### src/rtl/fetch_sequencer_if.sv
// fetch_sequencer_if: instruction-memory req/ack and decode valid/ready handshakes of the fetch stage
interface fetch_sequencer_if #(
    parameter int n = 32
);
    logic         imem_req;
    logic [n-1:0] imem_addr;
    logic         imem_ack;
    logic [n-1:0] imem_rdata;
    logic [n-1:0] instr;
    logic         instr_valid;
    logic         instr_ready;
    modport master (
        output imem_req, imem_addr, instr, instr_valid,
        input  imem_ack, imem_rdata, instr_ready
    );
    modport slave (
        input  imem_req, imem_addr, instr, instr_valid,
        output imem_ack, imem_rdata, instr_ready
    );
endinterface

### src/rtl/fetch_sequencer.sv
// fetch_sequencer: owns the PC, sequences instruction fetches and applies branch/jump redirects
module fetch_sequencer #(
    parameter int           n        = 32,
    parameter int           i        = 16,
    parameter logic [n-1:0] RESET_PC = '0
) (
    input  logic                clk,
    input  logic                rst_n,
    fetch_sequencer_if.master   bus,
    input  logic                i_br_taken,
    input  logic [n-1:0]        i_br_pc,
    input  logic [i-1:0]        i_br_imm,
    input  logic                i_jmp,
    input  logic [25:0]         i_jmp_index,
    output logic [n-1:0]        o_pc
);
    typedef enum logic [1:0] {IDLE, REQ, HOLD, DROP} state_t;
    state_t       r_state, w_state_nxt;
    logic [n-1:0] r_pc, r_drop_addr, r_instr;
    logic [n-1:0] w_pc_nxt, w_drop_addr_nxt, w_instr_nxt;
    logic         r_valid, w_valid_nxt;
    logic         w_redir;
    logic [n-1:0] w_br_pc4, w_br_tgt, w_jmp_tgt, w_tgt, w_pc_inc;

    assign w_redir   = i_jmp | i_br_taken;
    assign w_br_pc4  = i_br_pc + n'(4);
    assign w_br_tgt  = w_br_pc4 + {{(n-i-2){i_br_imm[i-1]}}, i_br_imm, 2'b00};
    assign w_jmp_tgt = {w_br_pc4[n-1:28], i_jmp_index, 2'b00};
    assign w_tgt     = i_jmp ? w_jmp_tgt : w_br_tgt;
    assign w_pc_inc  = r_pc + n'(4);

    // DROP keeps presenting the abandoned address so the memory sees a stable request until it acks
    assign bus.imem_req    = (r_state == REQ) || (r_state == DROP);
    assign bus.imem_addr   = (r_state == DROP) ? r_drop_addr : r_pc;
    assign bus.instr       = r_instr;
    assign bus.instr_valid = r_valid;
    assign o_pc            = r_pc;

    // next-state and next-register values; a redirect always wins over the pc+4 step
    always_comb begin
        w_state_nxt     = r_state;
        w_pc_nxt        = w_redir ? w_tgt : r_pc;
        w_drop_addr_nxt = r_drop_addr;
        w_instr_nxt     = r_instr;
        w_valid_nxt     = r_valid & ~w_redir;
        case (r_state)
            IDLE: w_state_nxt = REQ;
            REQ: begin
                if (bus.imem_ack && !w_redir) begin
                    w_instr_nxt = bus.imem_rdata;
                    w_valid_nxt = 1'b1;
                    w_pc_nxt    = w_pc_inc;
                    w_state_nxt = HOLD;
                end else if (!bus.imem_ack && w_redir) begin
                    w_drop_addr_nxt = r_pc;
                    w_state_nxt     = DROP;
                end
            end
            HOLD: begin
                if (w_redir || bus.instr_ready) begin
                    w_valid_nxt = 1'b0;
                    w_state_nxt = REQ;
                end
            end
            DROP: w_state_nxt = bus.imem_ack ? REQ : DROP;
            default: w_state_nxt = IDLE;
        endcase
    end

    // state and datapath registers with synchronous active-low reset
    always_ff @(posedge clk) begin
        if (!rst_n) begin
            r_state     <= IDLE;
            r_pc        <= RESET_PC;
            r_drop_addr <= RESET_PC;
            r_instr     <= '0;
            r_valid     <= 1'b0;
        end else begin
            r_state     <= w_state_nxt;
            r_pc        <= w_pc_nxt;
            r_drop_addr <= w_drop_addr_nxt;
            r_instr     <= w_instr_nxt;
            r_valid     <= w_valid_nxt;
        end
    end
endmodule
### src/flat_wrapper.sv
// flat-port wrapper written by rule: the top's interface ports become plain ports
module fetch_sequencer_flat 
#(
    parameter int           n        = 32,
    parameter int           i        = 16,
    parameter logic [n-1:0] RESET_PC = '0
)
  (clk, rst_n, i_br_taken, i_br_pc, i_br_imm, i_jmp, i_jmp_index, o_pc, bus_imem_req, bus_imem_addr, bus_instr, bus_instr_valid, bus_imem_ack, bus_imem_rdata, bus_instr_ready);
  fetch_sequencer_if #(.n(n)) bus_i ();
  input  logic clk;
  input  logic rst_n;
  input  logic i_br_taken;
  input  logic [n-1:0] i_br_pc;
  input  logic [i-1:0] i_br_imm;
  input  logic i_jmp;
  input  logic [25:0] i_jmp_index;
  output logic [n-1:0] o_pc;
  output wire logic [$bits(bus_i.imem_req)-1:0] bus_imem_req;
  output wire logic [$bits(bus_i.imem_addr)-1:0] bus_imem_addr;
  output wire logic [$bits(bus_i.instr)-1:0] bus_instr;
  output wire logic [$bits(bus_i.instr_valid)-1:0] bus_instr_valid;
  input wire logic [$bits(bus_i.imem_ack)-1:0] bus_imem_ack;
  input wire logic [$bits(bus_i.imem_rdata)-1:0] bus_imem_rdata;
  input wire logic [$bits(bus_i.instr_ready)-1:0] bus_instr_ready;
  assign bus_imem_req = bus_i.imem_req;
  assign bus_imem_addr = bus_i.imem_addr;
  assign bus_instr = bus_i.instr;
  assign bus_instr_valid = bus_i.instr_valid;
  assign bus_i.imem_ack = bus_imem_ack;
  assign bus_i.imem_rdata = bus_imem_rdata;
  assign bus_i.instr_ready = bus_instr_ready;
  fetch_sequencer #(.n(n), .i(i), .RESET_PC(RESET_PC)) u_core (.clk(clk), .rst_n(rst_n), .bus(bus_i), .i_br_taken(i_br_taken), .i_br_pc(i_br_pc), .i_br_imm(i_br_imm), .i_jmp(i_jmp), .i_jmp_index(i_jmp_index), .o_pc(o_pc));
endmodule
### config.mk
export PLATFORM = ihp-sg13g2
export DESIGN_NAME = fetch_sequencer_flat
export DESIGN_NICKNAME = d
export VERILOG_FILES = /design/src/rtl/fetch_sequencer_if.sv /design/src/rtl/fetch_sequencer.sv /design/src/flat_wrapper.sv
export SDC_FILE = /design/constraint.sdc
export NUM_CORES = 1
export LEC_CHECK = 0
export BUFFER_PORTS_ARGS = -buffer_cell sg13g2_buf_2
export CAP_MARGIN = 15
export CORE_MARGIN = 20
export CORE_UTILIZATION = 45
export CTS_CLUSTER_DIAMETER = 200
export CTS_CLUSTER_SIZE = 8
export DETAILED_ROUTE_END_ITERATION = 7
export GPL_ROUTABILITY_DRIVEN = 0
export PLACE_DENSITY_LB_ADDON = 0.2
export SLEW_MARGIN = 20
export SYNTH_ARGS = -nofsm -noshare
export SYNTH_HDL_FRONTEND = slang
export SYNTH_SLANG_ARGS = --single-unit
### constraint.sdc
create_clock -name clk -period 4.9 [get_ports clk]
set_clock_uncertainty 0.1 [all_clocks]
set_input_delay 0 -clock clk [delete_from_list [all_inputs] [get_ports clk]]
set_output_delay 0 -clock clk [all_outputs]
set_load 0.005 [all_outputs]
== Word level (Yosys, flattened, before mapping) ==
Cells that the tools add are included.
Word-level totals
  register bits after elaboration: 99
  bits in latches: 0
  memory bits (writable): 0
  bits in read-only memories: 0
  bits of input ports: 112
  memories: 0
Operators by class
  add/subtract/negate cells: 3
  multiply operators: 0
  divide/modulo/power cells: 0
  order comparisons: 0
  equal/unequal tests: 5
  shift-type cells: 0
  multiplexer cells: 13
  bitwise operators: 4
  reductions and logical operators: 10
Operators with widths (count)
  2-to-1 mux 32 bit: 5
  adder 32 x 3 -> 32 bit, second input constant: 2
  adder 32 bit: 1
  2-to-1 mux 2 bit: 4
  one-hot mux 2 bit (4 select lines): 1
  equality test 2 bit, second input constant: 2
  AND reduction 2 bit: 2
  inequality test 3 bit, second input constant: 1
  AND reduction 3 bit: 1
  equality test 2 x 1 -> 1 bit, second input constant: 1
  logical AND 1 bit: 2
  logical NOT 1 bit: 2
  logical NOT 2 bit: 1
  logical OR 1 bit: 2
  2-to-1 mux 1 bit: 2
  inequality test 2 x 1 -> 1 bit, second input constant: 1
  NOT 1 bit: 2
  one-hot mux 1 bit (2 select lines): 1
  AND 1 bit: 1
  bitwise OR 1 bit: 1

== Depth between registers and ports, before layout ==
  depth in word-level cells: 6
  gate-level depth with buffers: 17
  gate-level depth less buffers: 12

== Least setup slack after synthesis ==
OpenSTA, ideal clock, no wires.
  kind: register to register
  start: register u_core.r_pc[2] (netlist: u_core.o_pc[2])
  end: register u_core.r_pc[31] (netlist: u_core.o_pc[31])
  data arrival time: 2.064 ns
  required time: 4.674 ns
  slack: 2.611 ns
  cell stages (with the launch flop): 15
  path buffers: 2
  period minus slack after synthesis: 2.289 ns
  path through: dfrbpq_1 buf_8 and4_1 buf_2 nand4_1 or2_1 nor4_2 nand4_1 nor2_2 nand4_1 nor2_2 nand4_1 xnor2_1 a22oi_1 a21oi_1
Between the ends
  cells in the longest elaborated chain, start to end: 3
RTL lines
  start: declaration: line fetch_sequencer.sv:19  | logic [n-1:0] r_pc, r_drop_addr, r_instr;
  start signal: assignment: line fetch_sequencer.sv:80  | r_pc <= w_pc_nxt;
  adder 32 x 3 -> 32 bit: line fetch_sequencer.sv:30  | assign w_pc_inc = r_pc + n'(4);
  2-to-1 mux 32 bit: line fetch_sequencer.sv:49  | if (bus.imem_ack && !w_redir) begin
  2-to-1 mux 32 bit: line fetch_sequencer.sv:46  | case (r_state)
No other way between the ends.
A chain may end at the register's enable or synchronous reset.

== Worst setup path after layout ==
  start: register u_core.r_pc[2] (netlist: u_core.o_pc[2])
  end: register u_core.r_pc[27] (netlist: u_core.o_pc[27])
Same word-level chain as after synthesis.

==> impl_metrics.py <==
metrics = {
    "logic_synthesis": {
        "synthTopCellsByArea": "sg13g2_dfrbpq_1 32%, sg13g2_a21oi_1 7.8%, sg13g2_nand2_1 7.6%",
        "post_synth_instance_area_sq_mm": 0.01531,
        "yosysMostFrequentCell": "sg13g2_nand2_1",
        "yosys-top-cells-count": "161 x sg13g2_nand2_1, 131 x sg13g2_a21oi_1, 99 x sg13g2_dfrbpq_1",
        "count_of_different_cell_masters_after_synthesis": 33,
        "ys_dominant_reg_cell": "sg13g2_dfrbpq_1",
        "post_synth.cell_area_avg_sq_um": 13.22,
        "synth_seq_cells": 99,
        "synthesis.yosys.warnings": 1,
        "synth_top_cell_by_area": "sg13g2_dfrbpq_1",
        "netlist_instances": 1158,
        "synth_top_cell_area_share": 0.3168,
        "synth_seq_area_share": 0.3168,
    },
    "clock_tree": {
        "htree_levels": 4,
        "cts_tree": "built",
        "ctsLongestPathBuffers": 2,
        "clkSinkCount": 99,
        "clkSlewWorstSetupHoldPaths_ns": 0.03,
        "cts_made_buffers": 17,
        "clk_root_buffer_cell": "sg13g2_buf_8",
        "clock_insertion_delay_at_the_later_pin_of_the_skew_report_ns": 0.30,
    },
    "pwr": {
        "peakVddDrop_uv": 4720,
        "cellLeakagePower_nw": 972.5,
        "power.density_cell_area_mw_per_mm2": 118.7,
    },
    "grt": {
        "globalRoutemetal4Util": 0.0008688,
        "globalRouteTotalUtil": 0.1048,
        "global_route.usage.metal2": 0.2611,
        "grt_remaining_overflow": 0,
        "grt_max_degree": 17,
        "busiest_layer": "Metal2",
        "grt_pass1_vias": 9062,
        "metal3_track_demand_over_resource": 0.1674,
        "antenna_found_initial": 0,
        "grt_pass1_wl_mm": 62.07,
    },
    "detailed_routing": {
        "drt_iter0_markers": 499,
        "routed_wire_length_per_instance_um": 26.16,
        "wire_length_after_detailed_routing_mm": 40.18,
        "drt-pass1-iter-count": 5,
        "detail-route-antenna-nets": 0,
        "num_vias": 9125,
        "vias_per_cell": 5.941,
        "drc": 0,
    },
    "worst_setup_path": {
        "timing.critical_path.slowest_cell_delay_ns": 0.40,
        "critical_path_class": "register to register",
        "critical_path_fanout_max": 8,
        "setup.worst_path.start_class": "register",
        "end_kind": "register",
        "crit_buf_inv": 1,
        "worst_path_max_delay_cell": "sg13g2_dlygate4sd3_1",
        "path_cells": "and4_1 -> nand4_1 -> or2_1 -> nor4_2 -> nand4_1 -> nor2_2 -> nand4_1 -> nor2_2 -> nand2_1 -> xor2_1 -> a221oi_1 -> dlygate4sd3_1",
        "cp_data_required_time_ns": 4.98,
        "critical_path.most_common_cell": "sg13g2_nand4_1",
        "critical-path-top-delay-family": "simple AND/OR/NAND/NOR gates",
        "critPathArrivalTime_ns": 3.13,
    },
    "place": {
        "post_dp_cell_area_sq_mm": 0.01745,
        "hpwl_mm": 31.50,
        "dp_worst_setup_slack_ns": 2.007,
        "place_inst": 1425,
        "buffer_ports.inserted": 209,
    },
    "floorplan": {
        "core-area_sq_mm": 0.03336,
        "num_tap_cells": 0,
        "height_of_the_die_um": 224.4,
        "start_util": 0.4589,
        "dieArea_sq_mm": 0.05037,
        "row_count": 48,
        "io_pins": 210,
        "fp.dieW_um": 224.4,
    },
    "final_layout": {
        "post_layout_nonfiller_instances": 1536,
        "flow.area_growth_from_synthesis_pct": 28.00,
        "post_route_cells_drive_above_1_share": 0.1536,
        "nets": 1637,
        "antennaDiodeCount": 0,
        "finalInstanceArea_sq_mm": 0.01959,
    },
    "min_path": {
        "hold_path_class": "primary input to register",
    },
    "timing": {
        "hold_violations": 0,
        "timing.final.crit_period_ns": 3.050,
        "final.setup.tns_ns": 0,
        "layout_worst_path_cycle_share": 0.6224,
        "timing.fmax_mhz": 327.9,
        "finalHoldWorstSlack_ns": 0.05054,
        "setup-violations-final": 0,
        "grt_setup_unrepaired": "no",
        "layout_setup_ws_ns": 1.850,
        "timing.final.max_slew_violations": 0,
        "slew-limit-headroom": 0.7070,
        "drv_fanout": 1,
        "timing_worst_slew_pin_value_ns": 0.7347,
    },
    "run": {
        "maxCapViolCount": 0,
    },
    "status": {
        "failed_checks": "fanout limit",
        "run_status": "finished, violations left",
    },
}
==> final cells by class <==
class	instances	area (sq um)
fill	1864	13760
multi-input combinational	896	9157
sequential	99	4850
timing repair buffer	381	3879
clock buffer	17	749.3
tie	99	718.5
inverter	31	168.7
clock inverter	13	70.76
==> kinds of logic after synthesis <==
logic type	after synthesis	synth area share
AOI/OAI and AO/OA	270	0.1770
other	1	0.0004741
xor gates and xnor gates	98	0.09293
DFF	99	0.3168
muxes	44	0.05215
buffers and inverters	162	0.08451
and+or+nand+nor	484	0.2761
==> worst min-delay path: cells and delay by family <==
kind / cells / cell delay [ns]
buf+inv: 1 / 0.09
compound gates: 2 / 0.11
mux: 1 / 0.10
simple gates: 2 / 0.11
==> final timing paths <==
path	startpoint	end	slack [ns]	depth (start not counted)
setup / recovery	u_core.o_pc[2]	u_core.o_pc[27]	1.85	12
hold / removal	i_br_pc[27]	u_core.o_pc[28]	0.05	6
setup reg to reg	u_core.o_pc[2]	u_core.o_pc[27]	1.85	12
hold reg to reg	u_core.bus.instr[19]	u_core.bus.instr[19]	0.20	2
==> what timing repair did <==
item,4_1_cts,5_1_grt
setup buffers,0,0
hold buffers,81,0
endpoints found under the hold margin,70,0
resized for setup,0,0
==> metrics by stage <==
step,utilization,power (mW)
floorplan,-,1.405
global placement,0.5232,1.528
detailed placement,0.5232,1.531
CTS,0.5874,2.335
global route,0.5874,2.412
finish,0.5874,2.327
==> registers in the layout (all words and copies together) (netlist names) <==
register and flops:
u_core.bus.instr 32, u_core.o_pc 32, u_core.r_drop_addr 32, u_core.r_state 2
u_core.bus.instr_valid 1
==> power by group <==
part,internal [mW],switching (mW)
combinational,0.196,0.206
clock,0.497,0.260
sequential,1.13,0.0310
==> metal layers <==
metal | up-vias | routed length [um]
Metal3 | 214 | 18490
Metal4 | 0 | 1291
Metal1 | 4677 | -
Metal5 | - | 0
Metal2 | 4234 | 20400
==> layout by cell type (no fill, tap or decap), types with 16 or more instances in the layout <==
cell type and n:
sg13g2_a221oi_1 35, sg13g2_a22oi_1 18, sg13g2_nand2_1 161, sg13g2_o21ai_1 76
sg13g2_and2_1 33, sg13g2_nand2b_1 48, sg13g2_mux2_1 44, sg13g2_nor3_1 36
sg13g2_dlygate4sd3_1 81, sg13g2_buf_1 91, sg13g2_nand3_1 36, sg13g2_buf_2 209
sg13g2_xor2_1 18, sg13g2_inv_1 44, sg13g2_dfrbpq_1 99, sg13g2_tiehi 99
sg13g2_a21oi_1 131, sg13g2_buf_16 16, sg13g2_xnor2_1 80, sg13g2_nand4_1 22
sg13g2_nor2_1 73
No activity file was read; power rests on OpenSTA's default activity.
